--- src/rtl/spi_tx_buffer.sv ---
// SPI-mode card-side response transmitter. Response bytes are queued in a small FIFO and
// serialised MSB first on DO. The idle FILL pattern is sent whenever no byte is queued.
module spi_tx_buffer #(
  parameter int unsigned DEPTH = 4,
  parameter logic [7:0]  FILL  = 8'hFF
) (
  input  logic                     CLK,
  input  logic                     reset_n,
  input  logic                     CS,
  input  logic                     IsInitialized,
  input  logic                     Align,
  input  logic [7:0]               Data,
  input  logic                     Load,
  output logic                     Full,
  output logic                     Empty,
  output logic [$clog2(DEPTH):0]   Level,
  output logic                     DO,
  output logic                     Sent
);

  localparam int unsigned AW = $clog2(DEPTH);

  logic [7:0]    mem [DEPTH];
  logic [AW-1:0] wptr_q, wptr_d;
  logic [AW-1:0] rptr_q, rptr_d;
  logic [AW:0]   level_q, level_d;
  logic [7:0]    sr_q, sr_d;
  logic [2:0]    cnt_q, cnt_d;
  logic          sent_q, sent_d;
  logic          from_fifo_q, from_fifo_d;
  logic          push, pop, boundary, full, empty;

  assign full     = (level_q == (AW+1)'(DEPTH));
  assign empty    = (level_q == '0);
  assign boundary = (cnt_q == 3'd7) || Align;

  always_comb begin
    wptr_d      = wptr_q;
    rptr_d      = rptr_q;
    level_d     = level_q;
    sr_d        = sr_q;
    cnt_d       = cnt_q;
    sent_d      = sent_q;
    from_fifo_d = from_fifo_q;
    push        = 1'b0;
    pop         = 1'b0;
    if (!IsInitialized) begin
      wptr_d      = '0;
      rptr_d      = '0;
      level_d     = '0;
      sr_d        = FILL;
      cnt_d       = '0;
      sent_d      = 1'b0;
      from_fifo_d = 1'b0;
    end else begin
      // Full is taken before any same-edge pop, so a Load while full is dropped.
      push = Load && !full;
      if (CS) begin
        cnt_d       = '0;
        sr_d        = FILL;
        from_fifo_d = 1'b0;
        sent_d      = 1'b0;
      end else if (boundary) begin
        if (!empty) begin
          sr_d        = mem[rptr_q];
          pop         = 1'b1;
          from_fifo_d = 1'b1;
        end else begin
          sr_d        = FILL;
          from_fifo_d = 1'b0;
        end
        cnt_d  = '0;
        sent_d = from_fifo_q;
      end else begin
        sr_d   = {sr_q[6:0], 1'b1};
        cnt_d  = cnt_q + 3'd1;
        sent_d = 1'b0;
      end
      if (push) wptr_d = wptr_q + AW'(1);
      if (pop)  rptr_d = rptr_q + AW'(1);
      unique case ({push, pop})
        2'b10:   level_d = level_q + (AW+1)'(1);
        2'b01:   level_d = level_q - (AW+1)'(1);
        default: level_d = level_q;
      endcase
    end
  end

  always_ff @(posedge CLK or negedge reset_n) begin
    if (!reset_n) begin
      wptr_q      <= '0;
      rptr_q      <= '0;
      level_q     <= '0;
      sr_q        <= FILL;
      cnt_q       <= '0;
      sent_q      <= 1'b0;
      from_fifo_q <= 1'b0;
    end else begin
      wptr_q      <= wptr_d;
      rptr_q      <= rptr_d;
      level_q     <= level_d;
      sr_q        <= sr_d;
      cnt_q       <= cnt_d;
      sent_q      <= sent_d;
      from_fifo_q <= from_fifo_d;
    end
  end

  // Storage needs no reset; occupancy is tracked by the pointers and level.
  always_ff @(posedge CLK) begin
    if (push) mem[wptr_q] <= Data;
  end

  assign Full  = full;
  assign Empty = empty;
  assign Level = level_q;
  assign DO    = sr_q[7];
  assign Sent  = sent_q;

endmodule

--- config.mk ---
export PLATFORM = asap7
export DESIGN_NAME = spi_tx_buffer
export DESIGN_NICKNAME = d
export VERILOG_FILES = /design/src/rtl/spi_tx_buffer.sv
export SDC_FILE = /design/constraint.sdc
export NUM_CORES = 1
export LEC_CHECK = 0
export BUFFER_PORTS_ARGS = -buffer_cell BUFx2_ASAP7_75t_R
export CORE_MARGIN = 2.5
export CORE_UTILIZATION = 50
export CORNER = WC
export DETAILED_ROUTE_END_ITERATION = 8
export GPL_TIMING_DRIVEN = 1
export PLACE_DENSITY = 0.7
export SYNTH_ARGS = -nofsm -noshare
export SYNTH_HDL_FRONTEND = slang
export SYNTH_SLANG_ARGS = --single-unit
--- constraint.sdc ---
# times in ps, capacitances in fF
create_clock -name CLK -period 570 [get_ports CLK]
set_input_delay 85.5 -clock CLK [delete_from_list [all_inputs] [get_ports CLK]]
set_output_delay 85.5 -clock CLK [all_outputs]
set_load 0.5 [all_outputs]
==> results of run 1 <==
-- metrics by stage --
step                cells  worst slack, ps   util  power [µW]
floorplan             278              157      -         186
global route          353             68.3  0.573         236
detailed placement    344             98.9  0.562         191
global placement      344              104  0.562         191
finish                353             77.1  0.573         227
CTS                   352             81.1  0.572         228
-- registers in the layout, summed over array words and instances, names as in the netlist --
register / flops
Level: 3
Sent: 1
cnt_q: 3
from_fifo_q: 1
mem: 32
rptr_q: 2
sr_q: 8
wptr_q: 2
-- final timing paths --
path	startpoint	endpoint	slack [ps]
setup / recovery	Level[0]	mem[3][3]	77
hold / removal	Data[6]	mem[0][6]	24
setup reg to reg	Level[0]	mem[3][3]	77
hold reg to reg	sr_q[0]	sr_q[1]	66
max in group asynchronous	reset_n	sr_q[2]	455
min in group asynchronous	reset_n	Level[2]	27
-- Yosys cell counts, drive strengths merged --
cell type,number,share of area
AND3,3,0.0074
OAI21,3,0.0098
OR4,2,0.0057
AOI21,8,0.026
OA211,16,0.052
NOR2,16,0.039
DFFASRHQN,20,0.21
NAND2,30,0.074
XNOR2,4,0.018
NAND3,1,0.0045
OA21,19,0.055
XOR2,1,0.0045
DFFHQN,32,0.26
AO21,26,0.064
AOI211,1,0.0049
AND4,9,0.026
INV,32,0.039
TIEHI,1,0.0012
BUF,17,0.048
OR3,5,0.012
AND2,13,0.032
-- power breakdown --
group          internal, µW  switching [µW]
Clock                  11.3            27.0
Combinational          42.5            25.8
Sequential              107            13.2
-- kinds of logic after synthesis --
| family | Yosys count | share of synthesized area |
|---|---|---|
| other cells | 1 | 0.00123 |
| xor+xnor | 5 | 0.0226 |
| simple gates | 79 | 0.201 |
| buf+inv | 49 | 0.0869 |
| compound gates | 73 | 0.212 |
| flops | 52 | 0.476 |
-- layout make-up --
class                           count  area, µm²
Tie cell                           20      0.875
Clock inverter                      2      0.190
Fill cell                         398       28.9
Multi-Input combinational cell    157       15.5
Inverter                           32       1.40
Clock buffer                        6      0.467
Tap cell                           60       1.75
Sequential cell                    52       16.9
Timing Repair Buffer               24       1.75
-- routing by layer --
metal  track usage  vias to the layer above
M1               -                      893
M7               0                        -
M6               0                        0
M2          0.0898                     1138
M5         0.00940                        0
M4          0.0154                       17
M3          0.0738                       69
-- timing repair --
| action | in CTS | in global routing |
|---|---|---|
| hold buffers | 0 | 1 |
| endpoints found under the setup margin | 0 | 0 |
| endpoints found under the hold margin | 0 | 1 |
==> metrics.md, run 1 <==
| Metric | Value |
|---|---|
| Num CTS Buffers | 5 |
| Hold depth | 2 |
| RSZ-0062 raised after global routing | false |
| Root buf cell | BUFx2 |
| Yosys warning count | 1 |
| Share of cells above drive strength 1 | 0.297 |
| Design Area, Final | 38.9 µm² |
| Drt first pass iters | 3 |
| Pwr dens | between 5000 and 6000 nW/µm² |
| Total GRT Usage | 0.0388 |
| Most frequent CP cell | NAND2x1 |
| FF-to-FF path depth | 5 |
| Static leakage | 0.387 µW |
| Reg clk slew, reported paths | about 73 ps |
| Top Family by Delay on Critical Path | simple AND/OR/NAND/NOR gates |
| Worst Path Max Fanout | 16 |
| Post-CTS Repair Setup Buffers | 0 |
| Die Wd | 13.4 µm |
| Min Hold Slack | 23.8 ps |
| M4 wire len | around 39 µm |
| M2 WL | 236 µm |
| Register bit count reported by yosys | 52 |
| Port Buffers | 20 |
| # IOs | 21 |
| Core area | just under 70 µm² |
| Max Slew Vio Count | 0 |
| Worst Skew | 9.35 ps |
| Post-synthesis cell count | 259 |
| CP required | between 600 and 700 ps |
| Nets | 306 |
| Routed length per instance | ~1.6 µm |
| Latest clock arrival within the worst-skew pair | 87 ps |
| Detailed Route Iter0 Violations | 32 |
| Placed instance area | 38.1 µm² |
| Relative slew slack | 0.303 |
| Vias in the first global route | just under 2000 |
| Setup TNS after final layout | 0 ps |
| Hold/Removal Path Class | input pin to flip-flop |
| Initial Util | 0.525 |
| DRC | 0 |
| Crit Path Category | flip-flop to flip-flop |
| Detailed-route via count | 2117 |
| Most frequent cells in the layout | INVx1 (32), DFFHQNx1 (32), NAND2x1 (30), BUFx2 (29), AO21x1 (25) |
| Fin crit share | 0.865 |
| Final setup vio count | 0 |
| Area grow syn2layout | 9.26% |
| Minimum clock period | 493 ps |
| Syn avg cell area | 0.137 µm² |
| Die Y | 13.4 µm |
| Status | complete, no violations |
| CP Cell Sequence | NAND2x1 > OAI21x1 > OR4x1 > NAND2x1 > OA21x2 |
| Max rail drop VDD | 1.35 mV |
| Largest net degree at the start of global routing | 27 |
| Final hold violations | 0 |
| Seq/Total Area, Yosys | 0.476 |
| F_max | a little over 2000 MHz |
| Final ANT Viol Nets | 0 |
| MaxCap Viol Count | 0 |
| CTS tree | done |
| Total Routed Length | 552 µm |
| CP peak stage delay | between 100 and 150 ps |
| Sink Count | 52 |
| Worst path arrival time | ~560 ps |
| Buf/Inv on CP | 0 |
| Num rows | 30 |
| Post-Syn Area | 35.6 µm² |
| Crit. path cell count | 5 |
| Antenna cells | 0 |
| Post-DP HPWL | 388 µm |
| Post-cts resize count | 0 |
| CP endpoint kind | flip-flop |
| Startpoint Class | flip-flop |
| Max layer used | M5 |
| Clock Path Buffers | 2 |
| Worst path slowest cell | DFFASRHQNx1 |
| Worst-Margin Slew | 223 ps |
| M3 routed WL | 258 µm |
| GRT overflow | 0 |
| Max H-tree Level | 2 |
| Routed vias/inst | 6.00 |
| Die area | 180 µm² |
| First-pass GRT wire length | just over 900 µm |
| GP Congestion | 0.515 |
| Yosys cell types | 25 |
Note: power is estimated with default switching activity, not from simulation.
==> run 2, diff against run 1 <==
- ABC_AREA: not set -> 1
==> run 2 against run 1 <==
  * Maximum frequency grew 6.5%
  * Flip-flop and latch count is the same
  * Global-route usage grew 0.17 points
  * Cell count shrank 1.4%
  * Combinational power grew 50%
  * Worst setup slack gained 30 ps
  * Total power grew 32%
  * Synthesized cell count shrank 4.2%
  * Via count shrank 0.66%
  * Routed wire length grew 3.4%
  * Critical path type unchanged
  * Critical endpoint is now mem[3][6]
  * Largest power group unchanged
  * Highest routed layer unchanged
==> metrics.md, run 2 <==
| Metric | Value |
|---|---|
| Asr flop ratio synth | 0.385 (unchanged) |
| Largest regs | mem (32), sr_q (8) (unchanged) |
| Top_reg_cell synth | DFFHQNx1 (unchanged) |
| Routed vias/inst | 6.04 (was 6.00) |
| Most flops, register | mem (unchanged) |
| CP required | 638 ps (was 634 ps) |
| Nets | 301 (was 306) |
| Compound-gate portion of the synthesized area | 0.222 (was 0.212) |
| Worst Skew | 11.5 ps (was 9.35 ps) |
| Final hold violations | 0 (unchanged) |
| Latest clock arrival within the worst-skew pair | 89 ps (was 87 ps) |
| Hold/Removal Path Class | input pin to asynchronous set/reset pin (was input pin to flip-flop) |
| Most frequent cells in the layout | AO21x1 (61), NOR2x1 (39), DFFHQNx1 (32), BUFx2 (29) (was INVx1 (32), DFFHQNx1 (32), NAND2x1 (30), BUFx2 (29), AO21x1 (25)) |
| Worst Path Max Fanout | 16 (unchanged) |
| Worst-Margin Slew | 212 ps (was 223 ps) |
| Detailed-route via count | 2103 (was 2117) |
| Max Slew Vio Count | 0 (unchanged) |
| Register bit count reported by yosys | 52 (unchanged) |
| Count leader, synth | AO21x1 |
| Fin crit share | 0.812 (was 0.865) |
| Root buf cell | BUFx2 (unchanged) |
| Routed length per instance | 1.64 µm (was 1.56 µm) |
| # IOs | 21 (unchanged) |
| Minimum clock period | 463 ps (was 493 ps) |
| Fin cells | 348 (was 353) |
| Num CTS Buffers | 5 (unchanged) |
| Post-Syn Area | 35.1 µm² (was 35.6 µm²) |
| Setup TNS after final layout | 0 ps (unchanged) |
| Yosys cell types | 27 (was 25) |
| Most common cell after layout, fill and taps aside | AO21x1 |
| Post-CTS Repair Setup Buffers | 0 (unchanged) |
| Core area | 67.4 µm² (was 67.8 µm²) |
| Synth top area cells | DFFHQNx1 (27%), DFFASRHQNx1 (22%), AO21x1 (15%) (was DFFHQNx1 (26%), DFFASRHQNx1 (21%), NAND2x1 (7.4%)) |
| Die Y | 13.4 µm (about the same) |
| DRC | 0 (unchanged) |
| MaxCap Viol Count | 0 (unchanged) |
| Num rows | 30 (unchanged) |
| Crit path from | Level[0] (unchanged) |
| Register area | 16.9 µm² (unchanged) |
| Final worst slack | 107 ps (was 77.1 ps) |
| GP Congestion | 0.526 (was 0.515) |
| RSZ-0062 raised after global routing | false (unchanged) |
| Vias in the first global route | 2031 (was 1962) |
| Total GRT Usage | 0.0405 (was 0.0388) |
| Post-synth top area cell | DFFHQNx1 (unchanged) |
| Sink Count | 52 (unchanged) |
| Reg clk slew, reported paths | 70 ps (was 73 ps) |
| Crit Path Category | flip-flop to flip-flop (unchanged) |
| Syn avg cell area | 0.142 µm² (was 0.137 µm²) |
| Max H-tree Level | 2 (unchanged) |
| Xor and xnor fraction of the mapped netlist area | 0.00457 (was 0.0226) |
| Max rail drop VDD | 1.92 mV (was 1.35 mV) |
| Final setup vio count | 0 (unchanged) |
| Startpoint Class | flip-flop (unchanged) |
| Area grow syn2layout | 10.6% (was 9.26%) |
| Port Buffers | 20 (unchanged) |
| Adder-cell share of the synthesized area | 0 (unchanged) |
| Utilization after layout | 0.577 (was 0.573) |
| Post-synthesis cell count | 248 (was 259) |
| Worst path arrival time | 531 ps (was 557 ps) |
| Drt first pass iters | 4 (was 3) |
| Total Routed Length | 571 µm (was 552 µm) |
| F_max | 2160 MHz (was 2030 MHz) |
| Initial Util | 0.521 (was 0.525) |
| First-pass GRT wire length | 953 µm (was 926 µm) |
| Cts hold-fix bufs | 0 (unchanged) |
| Yosys warning count | 1 (unchanged) |
| Post-DP HPWL | 408 µm (was 388 µm) |
| Pwr dens | 7720 nW/µm² (was 5840 nW/µm²) |
| Static leakage | 0.385 µW (was 0.387 µW) |
| Die area | 179 µm² (was 180 µm²) |
| Detailed Route Iter0 Violations | 48 (was 32) |
| Status | complete, no violations (unchanged) |
| Antenna cells | 0 (unchanged) |
| Largest net degree at the start of global routing | 21 (was 27) |
| Commonest cells post-synth | AO21x1 (61), NOR2x1 (39), DFFHQNx1 (32), DFFASRHQNx1 (20), INVx1 (19) (was DFFHQNx1 (32), INVx1 (32), NAND2x1 (30), AO21x1 (25), DFFASRHQNx1 (20)) |
| Min Hold Slack | 8.05 ps (was 23.8 ps) |
| Clock Path Buffers | 2 (unchanged) |
| # fillers | 367 (was 398) |
| Share of cells above drive strength 1 | 0.201 (was 0.297) |
| GRT overflow | 0 (unchanged) |
| Pre-CTS setup slack | 115 ps (was 98.9 ps) |
| Worst r2r src | Level[0] (unchanged) |
| Seq/Total Area, Yosys | 0.482 (was 0.476) |
| Synth top area share | 0.266 (was 0.262) |
| CP endpoint kind | flip-flop (unchanged) |
| CTS tree | done (unchanged) |
| Placed insts | 340 (was 344) |
| Post-cts resize count | 0 (unchanged) |
| Simple-gate share of the synthesized area | 0.221 (was 0.201) |
| Final ANT Viol Nets | 0 (unchanged) |
| Largest family of logic cells by synthesized area | compound AO/OA/AOI/OAI gates (unchanged) |
| Die Wd | 13.4 µm (about the same) |
| Relative slew slack | 0.336 (was 0.303) |
| Max FFs per register | 32 (unchanged) |
| Area of the multi-input gates | 15.7 µm² (was 15.5 µm²) |
==> run 2: cell types whose count changed after synthesis, moves of 13 or more <==
cell / change
NAND2x1: -20
NOR2x1: +23
OA21x2: -15
AO21x1: +36
INVx1: -13
OA211x2: -16
==> run 2: area by class of cell <==
class                   instances  share of cell area
tie cells                      20              0.0225
repair buffers                 24              0.0450
well taps                      60              0.0450
clock buffers                   7              0.0199
flip-flops and latches         52               0.435
inverters                      21              0.0251
multi-input cells             163               0.405
clock inverters                 1             0.00263
==> run 2: through the flow <==
stage          total power (µW)  area, µm²
4_1_cts                     301       38.9
6_report                    300       38.9
5_1_grt                     312       38.9
3_3_place_gp                256       38.0
2_1_floorplan               244       36.0
3_5_place_dp                257       38.0
==> run 2: cell families after synthesis <==
| logic type | after synthesis |
|---|---|
| flip-flops | 52 |
| AND/OR/NAND/NOR | 80 |
| other | 1 |
| buffers and inverters | 32 |
| XOR/XNOR | 1 |
| AO/OA/AOI/OAI | 82 |
==> run 2: layer usage <==
metal	wire [µm]	track usage
M2	250	0.0931
M3	269	0.0769
M4	30	0.0139
M5	20	0.0133
M6	0	0
M7	0	0
==> run 2: final timing paths <==
| check | to | slack, ps | cells after the start |
|---|---|---|---|
| min in group CLK | mem[1][2] | 21 | 2 |
| max in group asynchronous | sr_q[4] | 475 | 1 |
| min | cnt_q[2] | 8 | 1 |
| max | mem[3][6] | 107 | 6 |
| max reg2reg | mem[3][6] | 107 | 6 |
| min reg2reg | sr_q[5] | 61 | 1 |
==> run 2: worst max-delay path, cell delays in order, from the launching register on <==
cell and delay [ps]:
DFFASRHQNx1 141, AND2x4 51, AOI21x1 25, NAND2x2 23, INVx2 17, AND3x1 120, AO21x2 66
==> run 2: power by group <==
part / leakage [µW] / switching [µW] / total (µW) / internal [µW]
Clock: 0.0150 / 26.8 / 46.6 / 19.7
Sequential: 0.148 / 21.3 / 151 / 129
Combinational: 0.222 / 43.7 / 103 / 58.7
